[src/rtl/counter_pkg.sv]
// Shared counter definitions used by the up and down counters and their benches.
package counter_pkg;

  typedef enum logic {
    RUN  = 1'b0,
    DONE = 1'b1
  } cnt_state_t;

  localparam int DEFAULT_CNT_WIDTH = 4;

endpackage

[src/rtl/up_counter.sv]
// Up counter toward a programmable terminal value, with free-running wrap or
// one-shot stop, a combinational overflow strobe and a sticky overflow flag.
module up_counter
  import counter_pkg::*;
#(
  parameter int WIDTH = DEFAULT_CNT_WIDTH
) (
  input  logic             clk,
  input  logic             rst_n,
  input  logic             en,
  input  logic             clr,
  input  logic             load,
  input  logic [WIDTH-1:0] load_val,
  input  logic [WIDTH-1:0] limit,
  input  logic             one_shot,
  input  logic             ovf_clr,
  output logic [WIDTH-1:0] count,
  output logic             overflow,
  output logic             ovf_sticky,
  output logic             done
);

  // state | meaning
  // RUN   | counting (or holding while en=0)
  // DONE  | one-shot terminal reached; en ignored until clr/load

  cnt_state_t       state_q, state_d;
  logic [WIDTH-1:0] count_q, count_d;
  logic             sticky_q, sticky_d;
  logic             at_limit;

  assign at_limit = (count_q == limit);

  // rst_n gating keeps the strobe low while reset is held, even with limit=0.
  assign overflow = at_limit & en & (state_q == RUN) & ~clr & ~load & rst_n;

  always_ff @(posedge clk or negedge rst_n) begin
    if (!rst_n) begin
      state_q  <= RUN;
      count_q  <= '0;
      sticky_q <= 1'b0;
    end else begin
      state_q  <= state_d;
      count_q  <= count_d;
      sticky_q <= sticky_d;
    end
  end

  always_comb begin
    state_d = state_q;
    count_d = count_q;
    if (clr) begin
      state_d = RUN;
      count_d = '0;
    end else if (load) begin
      state_d = RUN;
      count_d = load_val;
    end else if (state_q == RUN && en) begin
      if (!at_limit) begin
        count_d = count_q + WIDTH'(1);
      end else if (one_shot) begin
        state_d = DONE;
      end else begin
        count_d = '0;
      end
    end
  end

  assign sticky_d = overflow | (sticky_q & ~ovf_clr);

  assign count      = count_q;
  assign ovf_sticky = sticky_q;
  assign done       = (state_q == DONE);

endmodule

[config.mk]
export PLATFORM = asap7
export DESIGN_NAME = up_counter
export DESIGN_NICKNAME = d
export VERILOG_FILES = /design/src/rtl/counter_pkg.sv /design/src/rtl/up_counter.sv
export SDC_FILE = /design/constraint.sdc
export NUM_CORES = 1
export LEC_CHECK = 0
export BUFFER_PORTS_ARGS = -buffer_cell BUFx2_ASAP7_75t_R
export CORE_UTILIZATION = 43
export CORNER = WC
export DETAILED_ROUTE_END_ITERATION = 12
export PLACE_DENSITY_LB_ADDON = 0.15
export SLEW_MARGIN = 20
export SYNTH_ARGS = -nofsm -noshare
export SYNTH_HDL_FRONTEND = slang
export SYNTH_SLANG_ARGS = --single-unit
[constraint.sdc]
# times in ps, capacitances in fF
create_clock -name clk -period 640 [get_ports clk]
set_input_delay 32 -clock clk [delete_from_list [all_inputs] [get_ports clk]]
set_output_delay 32 -clock clk [all_outputs]
set_load 1 [all_outputs]
==> results of run 1 <==
registers in the layout (all words and copies together) (netlist names):
signal and flops:
count 4, done 1, ovf_sticky 1
final cells by class:
| type | count | area (sq um) |
|---|---|---|
| fillers | 112 | 6.71 |
| multi-input cells | 39 | 4.91 |
| flip-flops and latches | 6 | 2.27 |
| repair buffers | 23 | 1.68 |
| well taps | 30 | 0.875 |
| inverters | 8 | 0.350 |
| tie cells | 6 | 0.262 |
| clock buffers | 3 | 0.219 |
cells in the final DEF (no fill, tap or decap), types with 3 or more instances in the layout:
| cell | n |
|---|---|
| OA211x2_ASAP7_75t_R | 4 |
| BUFx2_ASAP7_75t_R | 26 |
| INVx1_ASAP7_75t_R | 8 |
| DFFASRHQNx1_ASAP7_75t_R | 6 |
| AO21x2_ASAP7_75t_R | 3 |
| AND2x2_ASAP7_75t_R | 3 |
| XOR2x1_ASAP7_75t_R | 3 |
| XNOR2x1_ASAP7_75t_R | 3 |
| TIEHIx1_ASAP7_75t_R | 6 |
worst min path at each step:
stage                           start          to  cells after the start  slack, ps
after detailed placement        rst_n  ovf_sticky                      1         34
final                     load_val[1]    count[1]                      3         10
after floorplan                 rst_n    count[0]                      0          4
after global routing      load_val[2]    count[2]                      3          9
after CTS                 load_val[1]    count[1]                      3         10
after global placement          rst_n  ovf_sticky                      1         33
worst reg2reg max path: stages, from the launching register on:
cell and delay [ps]:
DFFASRHQNx1_ASAP7_75t_R 137, XOR2x1_ASAP7_75t_R 57, AND5x1_ASAP7_75t_R 86, OA211x2_ASAP7_75t_R 52, AO21x2_ASAP7_75t_R 24
power breakdown:
part	total, mW	internal [mW]	switching (mW)
logic	0.00991	0.00567	0.00415
registers	0.00861	0.00672	0.00187
clock network	0.00682	0.00370	0.00312
layer usage:
layer  part of all wire [%]  wire length [microns]  track usage (%)  vias up
M7                        0                      0                0        -
M6                        0                      0                0        0
M5                      9.0                     14             4.11        0
M4                      5.2                      8             1.44       15
M3                       45                     70             8.21       41
M2                       40                     62             11.8      361
M1                        -                      -                -      242
cells by family (layout without fill, tap and decap cells):
family | count (synthesis) | count (layout) | synth area share [%]
AO/OA/AOI/OAI | 16 | 16 | 23.0
AND/OR/NAND/NOR | 14 | 14 | 18.7
buffers and inverters | 12 | 34 | 10.8
XOR/XNOR | 9 | 9 | 18.9
flip-flops | 6 | 6 | 28.1
other | 1 | 6 | 0.540
through the flow:
step | total power [mW] | utilization, % | hold WS (ps) | std cells
2_1_floorplan | 0.0167 | - | 3.75 | 63
3_3_place_gp | 0.0184 | 59.1 | 32.8 | 110
3_5_place_dp | 0.0184 | 59.1 | 33.9 | 110
4_1_cts | 0.0254 | 61.2 | 9.75 | 115
5_1_grt | 0.0264 | 61.2 | 9.10 | 115
6_report | 0.0253 | 61.2 | 9.83 | 115
repair_timing:
action,4_1_cts,5_1_grt
endpoints found under the setup margin,0,0
hold endpoints to repair,6,0
hold buffers,2,0
==> out/summary.md, run 1 <==
## Placed design
* **dpl cell area** 10.2 sq um
* **Final HPWL DP** 124 microns
* **number of buffers added on ports** 21
* **weighted congestion reported at the end of routability-driven placement** 0.474
* **minimum setup slack after placement** 261 ps

## Final layout
* **layout cell share with drive strength beyond 1** 49.4%
* **area grow syn2layout** 30.4%
* **count of antenna diodes in the layout** 0
* **cell area after layout** 10.6 sq um
* **Net count, final** 102

## Die
* **FP Rows** 15
* **Starting Density** 46.9%
* **floorplan die height** 6.34 microns
* **io pins** 22
* **overall die width** 6.34 microns
* **die outline area** 40.2 sq um
* **core footprint** 17.3 sq um

## Clocking
* **buffer cell driving the clock tree root** BUFx2_ASAP7_75t_R
* **clock tree from TritonCTS** done
* **deepest level of the CTS H-tree** 1
* **Clk Latency, worst-skew pair** 53 ps
* **TritonCTS sink count** 6
* **post-cts sizing count** 0
* **clock-pin slew on the worst setup and hold paths** 21 ps
* **maximum count of clock buffers along a single path** 2
* **Post-CTS Setup Bufs** 0
* **CTS Buf Count** 3

## Hold path
* **worst hold path type** input port to flop

## Yosys
* **Post-Synthesis Cell Area** 8.11 sq um
* **post-synthesis area per instance** 0.140 sq um
* **dominant cells by area after synthesis** DFFASRHQNx1_ASAP7_75t_R (28%), XNOR2x1_ASAP7_75t_R (6.5%), XOR2x1_ASAP7_75t_R (6.5%), OA211x2_ASAP7_75t_R (5.8%), BUFx6f_ASAP7_75t_R (5.4%)
* **number of flip-flops and latches in the synthesized netlist** 6
* **most repeated cell in the gate-level netlist after synthesis** INVx1_ASAP7_75t_R
* **Post-synth ARST share** 100%
* **Synth Instances** 58
* **number of distinct standard cells referenced by the synthesized netlist** 25
* **sequential fraction of the synthesis area** 28.1%
* **cell taking the most area after synthesis** DFFASRHQNx1_ASAP7_75t_R
* **total number of yosys warnings** 1
* **Most used DFF post-synth** DFFASRHQNx1_ASAP7_75t_R
* **top cells by count, synth** INVx1_ASAP7_75t_R (8), DFFASRHQNx1_ASAP7_75t_R (6), OA211x2_ASAP7_75t_R (4)
* **top cell type's share of synthesized area** 28.1%

## Setup path
* **number of cells traversed by the worst register-to-register path** 4
* **type of the worst setup path** flop to output port
* **launch point of the critical path** count[0]
* **cell at the slowest stage of the critical path** DFFASRHQNx1_ASAP7_75t_R
* **startpoint types** flop
* **register-to-register setup slack** 255 ps
* **crit path buf inv count** 1
* **crit path DAT** 399 ps
* **Critical Path End** overflow
* **gate family responsible for the most delay along the worst path** flip-flops
* **critical path endpoint category** output port
* **largest stage delay on the critical path** 137 ps
* **cells along the critical path** XOR2x1 -> AND4x2 -> AND5x2 -> BUFx2
* **Reg2Reg Launch Point** count[0]
* **worst endpoint required time** 608 ps
* **Critical R2R Capture** count[3]
* **path length in cells of the critical path** 4
* **biggest fanout along the worst timing path** 8

## Timing
* **period utilization** 67.3%
* **worst path setup slack after routing** 209 ps
* **final number of hold-violating endpoints** 0
* **clock period minus final worst setup slack** 431 ps
* **unrepaired setup endpoints after global routing** no
* **Final Max Slew Viols** 0
* **setup TNS** 0 ps
* **number of setup violations in the final report** 0
* **Slew Limit Headroom** 58.8%
* **maximum operating frequency** 2320 MHz
* **pin slew with the least headroom to its limit** 132 ps
* **Layout Skew** 3.14 ps

## Power
* **leakage component of the power** 107 nW
* **worst vdd ir** 0.658 mV
* **power density over the cells** 2400 mW/mm^2

## Detailed routing
* **average wire length per cell after detail routing** 1.35 microns
* **DR iter-0 viols** 0
* **Routed WL** 155 microns
* **Residual DRC** 0
* **first drt pass iteration count** 1
* **Detail Route Antenna Nets** 0
* **vias per std cell** 5.73
* **routed vias** 659

## Outcome
* **result of the run** finished, final reports clean

## Global routing
* **first-pass GRT wire length** 259 microns
* **pin count of the biggest net entering global routing** 12
* **via count of the first global-routing pass** 619
* **overflow left after global routing** 0
* **global routing usage summed across all routing layers** 5.11%

## Job
* **number of max-cap violations** 0

Power figures use the tool's default switching activity.
==> run 2: changes to the inputs <==
--- a/config.mk
+++ b/config.mk
@@ -5,6 +5,7 @@
 export SDC_FILE = /design/constraint.sdc
 export NUM_CORES = 1
 export LEC_CHECK = 0
+export ABC_AREA = 1
 export BUFFER_PORTS_ARGS = -buffer_cell BUFx2_ASAP7_75t_R
 export CORE_UTILIZATION = 43
 export CORNER = WC
==> constraint.sdc (replaced) <==
# times in ps, capacitances in fF
create_clock -name clk -period 387 [get_ports clk]
set_input_delay 19.35 -clock clk [delete_from_list [all_inputs] [get_ports clk]]
set_output_delay 19.35 -clock clk [all_outputs]
set_load 1 [all_outputs]
==> run 2 against run 1 <==
  * Clock-buffer cell count unchanged
  * Largest cell class unchanged
  * Core utilization shrank 1.1 points
  * Register-to-register slack got worse by 240 ps
  * Area after synthesis grew 18%
  * Cell area up 21%
  * Highest routed layer unchanged
  * Critical path type is now flop to flop
  * Non-clock buffer count rose by 6
  * Total power is 78% higher
  * Flip-flop and latch count unchanged
  * Worst hold slack got worse by 1.1 ps
  * Clock skew is 0.59 ps lower
  * Critical path depth grew 4
  * Global-route usage increased by 0.091 points
==> out/summary.md, run 2 <==
## Final layout
* **count of antenna diodes in the layout** 0
* **area grow syn2layout** 34.0%
* **layout cell share with drive strength beyond 1** 47.3%
* **total of fill cells in the finished design** 144
* **Net count, final** 129
* **final standard cell count with taps included and fillers excluded** 146
* **most frequent cells in the layout** BUFx2_ASAP7_75t_R (32), INVx1_ASAP7_75t_R (12), NAND2x1_ASAP7_75t_R (9)
* **final core area utilization** 60.1%
* **most common library cell in the layout ignoring fill and taps** BUFx2_ASAP7_75t_R
* **register cell area after layout** 2.27 sq um
* **Largest register FFs** 4
* **multi-input gate area in the final layout** 6.31 sq um

## Clocking
* **deepest level of the CTS H-tree** 1
* **maximum count of clock buffers along a single path** 2
* **TritonCTS sink count** 6
* **buffer cell driving the clock tree root** BUFx2_ASAP7_75t_R
* **CTS Buf Count** 3
* **Clk Latency, worst-skew pair** 52 ps
* **post-cts sizing count** 0
* **clock tree from TritonCTS** done
* **clock-pin slew on the worst setup and hold paths** 19 ps

## Placed design
* **weighted congestion reported at the end of routability-driven placement** 0.482
* **post-placement cell count** 138
* **Final HPWL DP** 151 microns
* **minimum setup slack after placement** 29.1 ps
* **number of buffers added on ports** 21

## Yosys
* **number of flip-flops and latches in the synthesized netlist** 6
* **post-synthesis area per instance** 0.124 sq um
* **Synth Instances** 77
* **dominant cells by area after synthesis** DFFASRHQNx1_ASAP7_75t_R (24%), OAI21x1_ASAP7_75t_R (9.8%), NAND2x2_ASAP7_75t_R (9.1%), NAND2x1_ASAP7_75t_R (8.2%), XNOR2x2_ASAP7_75t_R (6.7%)
* **Post-Synthesis Cell Area** 9.56 sq um
* **xor/xnor share of the synthesized area** 13.7%
* **top cells by count, synth** INVx1_ASAP7_75t_R (12), NAND2x1_ASAP7_75t_R (9), OAI21x1_ASAP7_75t_R (8)
* **simple logic cell fraction of the synthesized area** 36.7%
* **dominant combinational cell family by area after synthesis** simple AND/OR/NAND/NOR gates
* **most repeated cell in the gate-level netlist after synthesis** INVx1_ASAP7_75t_R
* **fraction of the mapped netlist area in compound gates** 15.5%
* **synthesized-area fraction occupied by adder cells** 0%
* **cell taking the most area after synthesis** DFFASRHQNx1_ASAP7_75t_R
* **Most used DFF post-synth** DFFASRHQNx1_ASAP7_75t_R
* **Post-synth ARST share** 100%
* **top cell type's share of synthesized area** 23.8%
* **sequential fraction of the synthesis area** 23.8%
* **total number of yosys warnings** 1
* **number of distinct standard cells referenced by the synthesized netlist** 22

## Outcome
* **result of the run** finished, final reports clean

## Timing
* **period utilization** 96.8%
* **unrepaired setup endpoints after global routing** no
* **worst path setup slack after routing** 12.5 ps
* **Final Max Slew Viols** 0
* **clock period minus final worst setup slack** 375 ps
* **number of setup violations in the final report** 0
* **pin slew with the least headroom to its limit** 71.9 ps
* **Layout Skew** 2.54 ps
* **maximum operating frequency** 2670 MHz
* **final number of hold-violating endpoints** 0
* **setup TNS** 0 ps
* **Slew Limit Headroom** 77.5%

## Setup path
* **critical path endpoint category** flop
* **type of the worst setup path** flop to flop
* **crit path DAT** 398 ps
* **biggest fanout along the worst timing path** 3
* **worst endpoint required time** 411 ps
* **startpoint types** flop

## Global routing
* **via count of the first global-routing pass** 697
* **global routing usage summed across all routing layers** 5.20%
* **overflow left after global routing** 0
* **first-pass GRT wire length** 285 microns
* **pin count of the biggest net entering global routing** 7

## Detailed routing
* **routed vias** 704
* **first drt pass iteration count** 2
* **DR iter-0 viols** 1
* **Routed WL** 170 microns
* **average wire length per cell after detail routing** 1.16 microns
* **Residual DRC** 0
* **vias per std cell** 4.82
* **Detail Route Antenna Nets** 0

## Hold path
* **worst hold path type** input port to flop

## Die
* **die outline area** 45.1 sq um
* **core footprint** 21.3 sq um
* **overall die width** 6.72 microns
* **Starting Density** 44.9%
* **FP Rows** 17
* **floorplan die height** 6.72 microns
* **io pins** 22

## Power
* **worst vdd ir** 1.57 mV
* **power density over the cells** 3520 mW/mm^2
* **total power** 45.1 uW
* **leakage component of the power** 128 nW

## Job
* **number of max-cap violations** 0

[run 2: cell count changes after synthesis, sizes merged, moves of 2 or more]
cell	change
OAI21	+6
AO32	-2
OA211	-4
INV	+6
AOI22	-2
NAND2	+13
AND5	-2
AO21	-2
OR3	+3
BUF	-2
NOR2	+6
OR4	-2
[run 2: worst max-delay path: stages (launching register included)]
cell                     delay, ps
DFFASRHQNx1_ASAP7_75t_R        106
BUFx2_ASAP7_75t_R               43
XNOR2x2_ASAP7_75t_R             44
NOR2x1_ASAP7_75t_R              17
NAND2x1_ASAP7_75t_R             28
OAI21x1_ASAP7_75t_R             32
NAND2x2_ASAP7_75t_R             31
NAND2x1_ASAP7_75t_R             26
NAND2x2_ASAP7_75t_R             17
[run 2: timing repair]
action / CTS / global route
setup endpoints to repair: 0 / 1
endpoints found under the hold margin: 6 / 0
hold buffers: 2 / 0
setup buffers: 0 / 3
[run 2: power by group]
group | internal [mW] | leakage (nW) | switching [mW]
combinational | 0.0106 | 113 | 0.0119
clock | 0.00611 | 2.83 | 0.00484
sequential | 0.0105 | 11.9 | 0.00103
total | 0.0272 | 128 | 0.0178
[run 2: cell families (layout without fill, tap and decap cells)]
group           count (synthesis)  after routing
flops                           6              6
xor+xnor                        8              8
compound gates                 13             13
buf+inv                        16             46
simple gates                   33             33
other cells                     1              6
[run 2: per-layer routing]
metal | track usage [%] | vias up | share of wire (%) | wire, microns
M1 | - | 298 | - | -
M2 | 9.98 | 356 | 36 | 61
M3 | 10.3 | 35 | 48 | 82
M4 | 1.46 | 15 | 5.9 | 10
M5 | 3.78 | 0 | 9.4 | 16
M6 | 0 | 0 | 0 | 0
M7 | 0 | - | 0 | 0
[run 2: final timing paths]
check | startpoint | end | slack, ps | cells after the start
worst min register to register | ovf_sticky | ovf_sticky | 106 | 2
max in group asynchronous | rst_n | done | 358 | 3
worst min-delay path | ovf_clr | ovf_sticky | 9 | 3
min in group asynchronous | rst_n | count[3] | 12 | 3
worst max register to register | count[2] | count[2] | 12 | 8
worst max-delay path | count[2] | count[2] | 12 | 8
[run 2: cell type report]
cell class | instances | share of cell area [%]
Tie cell | 6 | 2.05
Timing Repair Buffer | 29 | 16.5
Tap cell | 34 | 7.74
Clock buffer | 3 | 1.71
Sequential cell | 6 | 17.7
Inverter | 14 | 5.01
Multi-Input combinational cell | 54 | 49.3
[run 2: stage by stage]
| stage | hold slack [ps] | area [sq um] |
|---|---|---|
| floorplan | -8.90 | 9.78 |
| global placement | 19.0 | 12.2 |
| detailed placement | 19.6 | 12.2 |
| CTS | 8.24 | 12.6 |
| global route | 5.63 | 12.8 |
| finish | 8.77 | 12.8 |
==> run 3: changes to the inputs <==
==> constraint.sdc (replaced) <==
# times in ps, capacitances in fF
create_clock -name clk -period 426 [get_ports clk]
set_input_delay 21.3 -clock clk [delete_from_list [all_inputs] [get_ports clk]]
set_output_delay 21.3 -clock clk [all_outputs]
set_load 1 [all_outputs]
==> run 3 against run 2 <==
  * Worst hold slack got worse by 0.33 ps
  * Core utilization decreased by 1.4 points
  * Register-to-register slack improved by 37 ps
  * Clock-buffer cell count unchanged
  * Sequential power decreased by 5%
  * Global-route usage decreased by 0.17 points
  * Combinational power decreased by 15%
  * Final cell count decreased by 2.7%
  * Routed wire length decreased by 0.59%
  * First-iteration DRC count decreased by 100%
  * Critical path type is now flop to output port
==> out/summary.md, run 3 (synthesis gave the netlist of run 2 again) <==
## Placed design
* **weighted congestion reported at the end of routability-driven placement** 0.486
* **number of buffers added on ports** 21
* **Final HPWL DP** 149 microns

## Hold path
* **worst hold path type** input port to flop
* **Hold Crit Depth** 3

## Power
* **worst vdd ir** 1.26 mV
* **leakage component of the power** 123 nW
* **switching power** 16.1 uW
* **proportion of power drawn by flip-flops and latches** 27.0%
* **logic gate share of total power** 48.1%
* **switching share of power** 39.8%
* **power density over the cells** 3220 mW/mm^2
* **design internal power** 24.2 uW
* **clock share of power** 24.9%

## Setup path
* **worst endpoint required time** 405 ps
* **cell at the slowest stage of the critical path** DFFASRHQNx1_ASAP7_75t_R
* **startpoint types** flop
* **critical path endpoint category** output port
* **cells along the critical path** XOR2x2 -> NAND2x2 -> NOR2x2 -> AND3x2 -> BUFx2
* **largest stage delay on the critical path** 121 ps
* **crit path DAT** 374 ps
* **biggest fanout along the worst timing path** 6
* **type of the worst setup path** flop to output port
* **number of cells traversed by the worst register-to-register path** 7

## Detailed routing
* **routed vias** 710
* **M3 WL post-DR** 84 microns
* **DR iter-0 viols** 0
* **average wire length per cell after detail routing** 1.19 microns
* **Detail Route Antenna Nets** 0
* **Routed WL** 169 microns
* **vias per std cell** 5.00
* **Residual DRC** 0
* **routed wl M4** 11 microns
* **first drt pass iteration count** 1
* **detailed-routing wirelength on M2** 63 microns

## Timing
* **period utilization** 92.7%
* **clock period minus final worst setup slack** 395 ps
* **Slew Limit Headroom** 69.5%
* **setup TNS** 0 ps
* **worst hold slack** 8.44 ps
* **Layout Skew** 3.25 ps
* **number of setup violations in the final report** 0
* **pin slew with the least headroom to its limit** 97.7 ps
* **maximum operating frequency** 2530 MHz
* **final number of hold-violating endpoints** 0
* **unrepaired setup endpoints after global routing** no
* **Final Max Slew Viols** 0

## Clocking
* **maximum count of clock buffers along a single path** 2
* **deepest level of the CTS H-tree** 1
* **CTS Buf Count** 3
* **buffer cell driving the clock tree root** BUFx2_ASAP7_75t_R
* **TritonCTS sink count** 6
* **clock-pin slew on the worst setup and hold paths** 20 ps
* **count of hold-fix buffers inserted at cts** 2
* **post-cts sizing count** 0
* **Clk Latency, worst-skew pair** 52 ps
* **clock tree from TritonCTS** done
* **Post-CTS Setup Bufs** 0

## Final layout
* **final core area utilization** 58.8%
* **most frequent cells in the layout** BUFx2_ASAP7_75t_R (28), INVx1_ASAP7_75t_R (12), NAND2x1_ASAP7_75t_R (9)
* **area grow syn2layout** 31.0%
* **Net count, final** 125
* **count of antenna diodes in the layout** 0
* **layout cell share with drive strength beyond 1** 45.4%
* **total of fill cells in the finished design** 142
* **Largest register FFs** 4
* **most common library cell in the layout ignoring fill and taps** BUFx2_ASAP7_75t_R

## Global routing
* **global routing usage summed across all routing layers** 5.03%
* **first-pass GRT wire length** 288 microns
* **via count of the first global-routing pass** 679
* **overflow left after global routing** 0
* **pin count of the biggest net entering global routing** 7

## Die
* **die outline area** 45.1 sq um
* **io pins** 22
* **overall die width** 6.72 microns
* **core footprint** 21.3 sq um
* **FP Rows** 17
* **Starting Density** 44.9%
* **floorplan die height** 6.72 microns

## Outcome
* **result of the run** finished, final reports clean

## Job
* **number of max-cap violations** 0

-- run 3: cell type report --
type	count	area, sq um	share of cell area, %
multi-input cells	54	6.31	50.4
flip-flops and latches	6	2.27	18.2
repair buffers	25	1.82	14.6
well taps	34	0.991	7.92
inverters	14	0.642	5.12
tie cells	6	0.262	2.10
clock buffers	3	0.219	1.75
-- run 3: worst max-delay path, delay by kind of cell (launching register included) --
family / cells / cell delay, ps
xor+xnor: 1 / 69
simple gates: 3 / 100
buf+inv: 1 / 29
flops: 1 / 121
-- run 3: per-layer routing --
layer | vias up | part of all wire, % | track usage [%]
M7 | - | 0 | 0
M6 | 0 | 0 | 0
M2 | 371 | 37 | 11.2
M3 | 33 | 50 | 9.74
M1 | 290 | - | -
M5 | 0 | 5.3 | 1.99
M4 | 16 | 6.5 | 1.65
-- run 3: per-stage QoR --
stage	instance area (sq um)	power, mW	setup slack (ps)	std cells
finish	12.5	0.0404	30.9	142
global route	12.5	0.0418	23.1	142
CTS	12.5	0.0404	30.5	142
detailed placement	12.2	0.0303	52.0	137
global placement	12.2	0.0302	58.1	137
floorplan	9.78	0.0263	70.8	82
-- run 3: power groups by stage --
| stage | combinational (mW) | clock, mW | sequential (mW) |
|---|---|---|---|
| after floorplan | 0.0159 | 0 | 0.0104 |
| after global placement | 0.0192 | 0 | 0.0110 |
| after detailed placement | 0.0192 | 0 | 0.0111 |
| after CTS | 0.0196 | 0.00987 | 0.0109 |
| after global routing | 0.0205 | 0.0103 | 0.0110 |
| final | 0.0194 | 0.0101 | 0.0109 |
-- run 3: worst paths after layout --
kind / from / end / slack, ps
max in group asynchronous: rst_n / count[3] / 395
min: ovf_clr / ovf_sticky / 8
min in group asynchronous: rst_n / done / 12
max: count[2] / overflow / 31
min reg2reg: ovf_sticky / ovf_sticky / 105
max reg2reg: count[2] / count[0] / 49
